$ cat src/rtl/cpu_pkg.sv
// Shared op encodings, FSM states and small helpers for the next-PC unit.
package cpu_pkg;

  localparam int unsigned OP_W = 3;

  typedef enum logic [OP_W-1:0] {
    OP_SEQ  = 3'b000,
    OP_J    = 3'b001,
    OP_JAL  = 3'b010,
    OP_JR   = 3'b011,
    OP_BEQ  = 3'b100,
    OP_BNE  = 3'b101,
    OP_JALR = 3'b110,
    OP_RSVD = 3'b111
  } op_e;

  typedef enum logic [1:0] {
    ST_IDLE = 2'd0,
    ST_EVAL = 2'd1,
    ST_DONE = 2'd2
  } state_e;

  // Ops that write a return address.
  function automatic logic is_link_op(input op_e op);
    return (op == OP_JAL) || (op == OP_JALR);
  endfunction

endpackage

$ cat src/rtl/npc_calc.sv
// Combinational next-PC resolution: sequential, jump, register and branch targets.
module npc_calc
  import cpu_pkg::*;
#(
  parameter int unsigned PC_W    = 32,
  parameter int unsigned TGT_W   = 26,
  parameter int unsigned OFF_W   = 16,
  parameter bit          WORD_PC = 1'b1
) (
  input  op_e              op_i,
  input  logic [PC_W-1:0]  pc_i,
  input  logic [TGT_W-1:0] tgt_i,
  input  logic [OFF_W-1:0] off_i,
  input  logic [PC_W-1:0]  rs_i,
  input  logic [PC_W-1:0]  rt_i,
  output logic [PC_W-1:0]  npc_c,
  output logic [PC_W-1:0]  link_c,
  output logic             link_we_c,
  output logic             taken_c,
  output logic             err_c
);

  localparam logic [PC_W-1:0] INC = WORD_PC ? PC_W'(1) : PC_W'(4);

  logic [PC_W-1:0] seq;
  logic [PC_W-1:0] off_ext;
  logic [PC_W-1:0] br_tgt;
  logic [PC_W-1:0] jmp_tgt;
  logic [PC_W-1:0] reg_tgt;
  logic            misaligned;
  logic            br_cond;

  // Candidate targets; offsets count instructions, so byte-addressed PCs scale by 4.
  always_comb begin
    seq        = pc_i + INC;
    off_ext    = {{(PC_W-OFF_W){off_i[OFF_W-1]}}, off_i};
    br_tgt     = WORD_PC ? (seq + off_ext) : (seq + (off_ext << 2));
    jmp_tgt    = {pc_i[PC_W-1:TGT_W], tgt_i};
    reg_tgt    = WORD_PC ? (rs_i >> 2) : rs_i;
    misaligned = |rs_i[1:0];
    br_cond    = (op_i == OP_BEQ) ? (rs_i == rt_i) : (rs_i != rt_i);
  end

  // Select result per op; misaligned register jumps fall through to seq with err.
  always_comb begin
    npc_c     = seq;
    link_c    = seq;
    link_we_c = 1'b0;
    taken_c   = 1'b0;
    err_c     = 1'b0;
    case (op_i)
      OP_J, OP_JAL: begin
        npc_c     = jmp_tgt;
        taken_c   = 1'b1;
        link_we_c = is_link_op(op_i);
      end
      OP_JR, OP_JALR: begin
        if (misaligned) begin
          err_c = 1'b1;
        end else begin
          npc_c     = reg_tgt;
          taken_c   = 1'b1;
          link_we_c = is_link_op(op_i);
        end
      end
      OP_BEQ, OP_BNE: begin
        taken_c = br_cond;
        npc_c   = br_cond ? br_tgt : seq;
      end
      OP_RSVD: err_c = 1'b1;
      default: npc_c = seq;
    endcase
  end

endmodule

$ cat src/rtl/next_pc_unit.sv
// Three-state request/response wrapper around npc_calc with captured operands.
module next_pc_unit
  import cpu_pkg::*;
#(
  parameter int unsigned PC_W    = 32,
  parameter int unsigned TGT_W   = 26,
  parameter int unsigned OFF_W   = 16,
  parameter bit          WORD_PC = 1'b1
) (
  input  logic             clk,
  input  logic             rst_n,
  input  logic             start,
  input  logic [OP_W-1:0]  op,
  input  logic [PC_W-1:0]  pc,
  input  logic [TGT_W-1:0] imm_target,
  input  logic [OFF_W-1:0] br_off,
  input  logic [PC_W-1:0]  rs_val,
  input  logic [PC_W-1:0]  rt_val,
  output logic [PC_W-1:0]  pc_out,
  output logic [PC_W-1:0]  link_addr,
  output logic             link_we,
  output logic             taken,
  output logic             err,
  output logic             busy,
  output logic             done
);

  state_e           state_q, state_d;
  logic             capture;
  op_e              op_q;
  logic [PC_W-1:0]  pc_q, rs_q, rt_q;
  logic [TGT_W-1:0] tgt_q;
  logic [OFF_W-1:0] off_q;

  logic [PC_W-1:0]  npc_c, link_c;
  logic             link_we_c, taken_c, err_c;

  npc_calc #(
    .PC_W   (PC_W),
    .TGT_W  (TGT_W),
    .OFF_W  (OFF_W),
    .WORD_PC(WORD_PC)
  ) u_calc (
    .op_i     (op_q),
    .pc_i     (pc_q),
    .tgt_i    (tgt_q),
    .off_i    (off_q),
    .rs_i     (rs_q),
    .rt_i     (rt_q),
    .npc_c    (npc_c),
    .link_c   (link_c),
    .link_we_c(link_we_c),
    .taken_c  (taken_c),
    .err_c    (err_c)
  );

  // FSM state register.
  always_ff @(posedge clk or negedge rst_n) begin
    if (!rst_n) state_q <= ST_IDLE;
    else        state_q <= state_d;
  end

  // Next state; start only matters in IDLE so requests while busy are dropped.
  always_comb begin
    state_d = state_q;
    capture = 1'b0;
    case (state_q)
      ST_IDLE: begin
        if (start) begin
          state_d = ST_EVAL;
          capture = 1'b1;
        end
      end
      ST_EVAL: state_d = ST_DONE;
      ST_DONE: state_d = ST_IDLE;
      default: state_d = ST_IDLE;
    endcase
  end

  // Operand capture at request acceptance.
  always_ff @(posedge clk or negedge rst_n) begin
    if (!rst_n) begin
      op_q  <= OP_SEQ;
      pc_q  <= '0;
      tgt_q <= '0;
      off_q <= '0;
      rs_q  <= '0;
      rt_q  <= '0;
    end else if (capture) begin
      op_q  <= op_e'(op);
      pc_q  <= pc;
      tgt_q <= imm_target;
      off_q <= br_off;
      rs_q  <= rs_val;
      rt_q  <= rt_val;
    end
  end

  // Registered outputs; results load on EVAL->DONE and hold until the next one.
  always_ff @(posedge clk or negedge rst_n) begin
    if (!rst_n) begin
      pc_out    <= '0;
      link_addr <= '0;
      link_we   <= 1'b0;
      taken     <= 1'b0;
      err       <= 1'b0;
      busy      <= 1'b0;
      done      <= 1'b0;
    end else begin
      busy    <= (state_d != ST_IDLE);
      done    <= (state_d == ST_DONE);
      link_we <= (state_d == ST_DONE) && link_we_c;
      if (state_q == ST_EVAL) begin
        pc_out <= npc_c;
        taken  <= taken_c;
        err    <= err_c;
        if (link_we_c) link_addr <= link_c;
      end
    end
  end

endmodule

$ cat config.mk
export PLATFORM = ihp-sg13g2
export DESIGN_NAME = next_pc_unit
export DESIGN_NICKNAME = d
export VERILOG_FILES = /design/src/rtl/cpu_pkg.sv /design/src/rtl/npc_calc.sv /design/src/rtl/next_pc_unit.sv
export SDC_FILE = /design/constraint.sdc
export NUM_CORES = 1
export LEC_CHECK = 0
export CAP_MARGIN = 0
export CORE_MARGIN = 18
export CORE_UTILIZATION = 40
export DETAILED_ROUTE_END_ITERATION = 8
export DONT_BUFFER_PORTS = 1
export PLACE_DENSITY_LB_ADDON = 0.12
export SLEW_MARGIN = 40
export SYNTH_ARGS = -nofsm -noshare
export SYNTH_HDL_FRONTEND = slang
export SYNTH_HIERARCHICAL = 1
export SYNTH_SLANG_ARGS = --single-unit
$ cat constraint.sdc
create_clock -name clk -period 2.7 [get_ports clk]
set_input_delay 0.405 -clock clk [delete_from_list [all_inputs] [get_ports clk]]
set_output_delay 0.405 -clock clk [all_outputs]
set_load 0.02 [all_outputs]
# Yosys cells after proc, flatten, opt, wreduce, memory -nomap -nowiden
# Cells that the tools add are included.
op_classes:
  addsub: 2
  n_eq_ne: 11
  muxes: 14
  reduce_logical: 9
ops:
  columns: ["op", "count"]
  rows:
  - ["case mux 32 bit (3 select lines)", 1]
  - ["2-to-1 mux 32 bit", 2]
  - ["adder 32 x 1 -> 32 bit (second input constant)", 1]
  - ["adder 32 bit", 1]
  - ["equality test 32 bit", 1]
  - ["inequality test 32 bit", 1]
  - ["equality test 3 bit (second input constant)", 4]
  - ["OR reduction 2 bit", 4]
  - ["equality test 3 x 2 -> 1 bit (second input constant)", 2]
  - ["2-to-1 mux 1 bit", 6]
  - ["case mux 1 bit (2 select lines)", 2]
  - ["case mux 2 bit (2 select lines)", 1]
  - ["equality test 3 x 1 -> 1 bit (second input constant)", 1]
  - ["case mux 1 bit (3 select lines)", 1]
  - ["equality test 2 x 1 -> 1 bit (second input constant)", 1]
  - ["equality test 2 bit (second input constant)", 1]
  - ["zero test 2 bit", 1]
  - ["2-to-1 mux 2 bit", 1]
  - ["AND reduction 2 bit", 1]
  - ["nonzero test 2 bit", 1]
  - ["logical AND 1 bit", 1]
  - ["logical OR 1 bit", 1]
totals:
  reg_bits: 212
  inputBits: 144
  output_inout_bits: 69

# Logic depth before layout (Yosys ltp)
logic_depth:
  word_depth: 5
  mapped_depth: 17

# By module
# Netlist, hierarchy kept.
by_module_without_submodules:
  columns: ["module", "instances", "cells_each", "area_each_um2", "seq_area_each_um2"]
  rows:
  - ["next_pc_unit", 1, 449, 14703.9, 10336.6]
  - ["npc_calc", 1, 651, 6683.2, 0.0]

# Worst setup path before layout
# No wires, ideal clock.
synth_timing:
  kind: "reg2reg"
  from: "register pc_q[1]"
  to: "register pc_out[30]"
  setup_time_ns: 0.122
  arrival_ns: 2.212
  t_required_ns: 2.578
  slack_ns: 0.366
  stages_incl_launch_ff: 17
  period_less_slack_ns: 2.334
  cell_sequence: "dfrbpq_1 -> buf_16 -> and4_1 -> buf_2 -> and4_1 -> nand3_1 -> xor2_1 -> inv_1 -> o21ai_1 -> nand4_1 -> a21o_1 -> buf_2 -> nor4_1 -> or3_1 -> mux2_1 -> nand4_1 -> mux2_1"
synth_between:
  elab_chain_cells: 4
  elab_cells_between_ends: 5
  cone_classes: "2 x add/sub; 3 x mux"
synth_lines:
  columns: ["element", "line", "rtl"]
  rows:
  - ["from (decl)", "next_pc_unit.sv:31", "logic [PC_W-1:0] pc_q, rs_q, rt_q;"]
  - ["from (signal assigned)", "next_pc_unit.sv:91", "pc_q <= pc;"]
  - ["adder 32 x 1 -> 32 bit", "npc_calc.sv:35", "seq = pc_i + INC;"]
  - ["via link_c[15]", "next_pc_unit.sv:35", "logic [PC_W-1:0] npc_c, link_c;"]
  - ["adder 32 bit", "npc_calc.sv:37", "br_tgt = WORD_PC ? (seq + off_ext) : (seq + (off_ext << 2));"]
  - ["2-to-1 mux 32 bit", "npc_calc.sv:68", "npc_c = br_cond ? br_tgt : seq;"]
  - ["case mux 32 bit (3 select lines)", "npc_calc.sv:51", "case (op_i)"]
  - ["via npc_c[30]", "next_pc_unit.sv:35", null]
  - ["to (signal assigned)", "next_pc_unit.sv:114", "pc_out <= npc_c;"]
  - ["to (decl)", "next_pc_unit.sv:19", "output logic [PC_W-1:0] pc_out,"]
# The timed path passes the listed nets, and every way through them passes these cells.
# A chain may end at the register's enable or synchronous reset.

# Worst setup path after layout
layout_timing:
  from: "register pc_q[1]"
  to: "register pc_out[30]"
layout_between:
  elab_chain_cells: 4
  elab_cells_between_ends: 5
  cone_classes: "2 x add/sub; 3 x mux"
layout_lines:
  columns: ["element", "line"]
  rows:
  - ["adder 32 x 1 -> 32 bit *", "npc_calc.sv:35"]
  - ["adder 32 bit", "npc_calc.sv:37"]
  - ["2-to-1 mux 32 bit", "npc_calc.sv:68"]
  - ["case mux 32 bit (3 select lines) *", "npc_calc.sv:51"]
  - ["via npc_c[30]", "next_pc_unit.sv:35"]
# The timed path passes the listed nets; every way through them passes the cells marked *.

==> out/results.ini <==
[floorplan]
dieArea_mm2=0.0714
die_y_um=267
row_count=60
ios=213
nWellTaps=0
die_w_um=267
core_area_mm2=0.0524
start_util_pct=40.8

[cts]
clock-root-buffer=buf_8
cts-buffers-inserted=32
clkTransAtPathRegs_ns=0.03
cts.sinks=211
cts_tree=built
h-tree-depth=2
clockBufferDepth=3
clk_latency_ns=0.31

[sta]
min_period_ns=2.57
rsz0062_at_grt=false
fanout_violations=0
worst_pin_slew_ns=0.699
maxSlewViolCount=0
fin_skew_ns=0.0151
slew_headroom_pct=72.1
hold_viol=0
setup_ws_ns=0.126
fin_crit_sh_pct=95.3
fmax_ghz=0.389
fin_setup_tns_ns=0
setup_violations=0

[drt]
wl_per_cell_um=42.9
drc=0
antenna_left=0
post_drt_via_cell_ratio=7.23
firstDrtPassIters=5
wl_metal2_mm=25.8
vias=8384
metal3WireLength_mm=22.8
metal4WireLength_mm=1.14
wl_mm=49.8
drt_iter0_markers=484

[logic_synthesis]
synth_seq_cells=211
syn_inst=1100
synth_commonest_cells=216 x mux2_1, 211 x dfrbpq_1, 63 x nand2_1
yosysSeqAreaShare_pct=48.3
yosys_warnings=4
synth.most_common_cell=mux2_1
synth_area_leaders=dfrbpq_1 48%, mux2_1 18%, xor2_1 3.0%
ys.flop_type=dfrbpq_1
synth_area_mm2=0.0214
yosys.cell_types.count=38
yosysTopAreaCell=dfrbpq_1
synth_top_area_share_pct=48.3
synth_nets=1244
syn_avg_cell_area_um2=19.4

[pwr]
p_leak_nw=1990
power_frac_seq_pct=55.0
clkPwrFrac_pct=22.3
p_comb_share_pct=22.7
internal_power_mw=8.59
powerDensity_mw_per_mm2=520
power.switching_mw=3.20
swShare_pct=27.1
vdd_drop_max_mv=8.56

[worst_setup_path]
worstPathArrival_ns=2.77
cp_max_fo=7
worstSetupPathType=register to register
crit_path_end_kind=register
cp_top_family=simple AND/OR/NAND/NOR gates
worstSetupStartpointType=register
path_buf_inv=1
crit_chain=and4_1 > nand4_1 > buf_2 > nor4_2 > xnor2_1 > nor3_1 > and4_1 > and3_1 > nand4_1 > o21ai_1 > mux2_1 > nand4_1 > mux2_1
cpMostUsedCell=nand4_1
max_stage_delay_ns=0.29
required_ns=2.89
crit_slowest_cell=nor4_2

[cells_and_area]
final-seq-area_mm2=0.0103
multi_input_area_mm2=0.00981
area_growth_syn_to_layout_pct=5.97
final_util_pct=43.3
antenna_cells=0
fill_cells=3068
fin_nets=1304
drive_gt1_share_pct=6.64

[run]
maxCapViolations=0

[outcome]
status=complete, no violations

[global_routing]
overflow=0
grt_pass1_vias=8748
grt_use_total_pct=8.93
grt_max_degree=212
grt_pass1_wl_mm=71.7
grt_antenna_before_repair=0

[placed_design]
gp_congestion=0.534
place_ws_ns=0.132
dp_hpwl_mm=38.7
io_buffers=0

[min_path]
hold_path_class=input pin to register

[flip-flops by register name, indices dropped and copies added, names as in the netlist]
register	count
link_we	1
err	1
link_addr	32
off_q	16
busy	1
done	1
pc_out	32
tgt_q	26
state_q	1
rt_q	32
op_q	3
rs_q	32
taken	1
pc_q	32
[worst paths after layout]
kind | slack [ns] | depth (start not counted) | startpoint | endpoint
worst max-delay path | 0.13 | 13 | pc_q[1] | pc_out[30]
worst min-delay path | 0.22 | 1 | pc[1] | pc_q[1]
worst max register to register | 0.13 | 13 | pc_q[1] | pc_out[30]
worst min register to register | 0.31 | 2 | state_q[0] | busy
max in group asynchronous | 2.27 | 0 | rst_n | pc_q[17]
min in group asynchronous | 0.23 | 0 | rst_n | rs_q[5]
[placed cells by master (no fill, tap or decap), types with 5 or more instances in the layout]
cell      netlist  final
nand4_1        18     18
a21o_1         16     15
a21oi_1        39     39
o21ai_1        48     48
or3_1           6      6
inv_1          40     39
and3_1          9      9
nor3_1         29     28
nor2b_1         5      5
buf_16          5     29
buf_2          14     18
nor4_2          2      5
mux2_1        216    216
nand2_1        63     63
nand3_1        31     31
xnor2_1        40     40
a221oi_1       19     19
dfrbpq_1      211    211
buf_8          13      8
and4_1         11     10
nor4_1         28     25
nor2_1         38     38
nand3b_1        6      6
xor2_1         44     44
a22oi_1        29     29
or2_1          11     11
and2_1         34     34
buf_1          38     81
nand2b_1       14     14
[per-layer routing]
layer   share of wire, %  vias up  GRT usage [%]
Metal1                 -     4201              -
Metal2                52     4004           21.6
Metal3                46      177           14.7
Metal4               2.3        2          0.132
Metal5            0.0080        -              0
[through the flow]
stage	instance area (um^2)	cells	hold WS, ns	power [mW]
CTS	22500	1150	0.186	11.9
global route	22700	1160	0.179	12.4
finish	22700	1160	0.221	11.8
floorplan	21400	1100	0.289	8.38
detailed placement	21100	1116	0.308	9.21
global placement	21100	1116	0.304	9.19
[repair_timing]
action / CTS / global route
hold buffers: 0 / 0
setup buffers: 0 / 10
resized for setup: 0 / 7
setup endpoints to repair: 0 / 9
[area by class of cell]
type | instances | share of cell area [%]
sequential | 211 | 45.6
multi-input combinational | 770 | 43.3
clock buffer | 34 | 6.32
timing repair buffer | 105 | 3.82
inverter | 40 | 0.969
[power groups by stage]
stage	combinational, mW	clock (mW)	sequential (mW)
after floorplan	2.20	0	6.18
after global placement	2.64	0	6.55
after detailed placement	2.65	0	6.55
after CTS	2.66	2.66	6.53
after global routing	2.96	2.78	6.63
final	2.67	2.63	6.49
[cells by family after synthesis]
kind of cell              Yosys count  synth area share (%)
muxes                             217                  18.5
buffers and inverters             119                  6.01
and+or+nand+nor                   316                  13.9
DFF                               211                  48.3
xor gates and xnor gates           84                  5.70
AOI/OAI and AO/OA                 153                  7.54
Power figures use the tool's default switching activity.
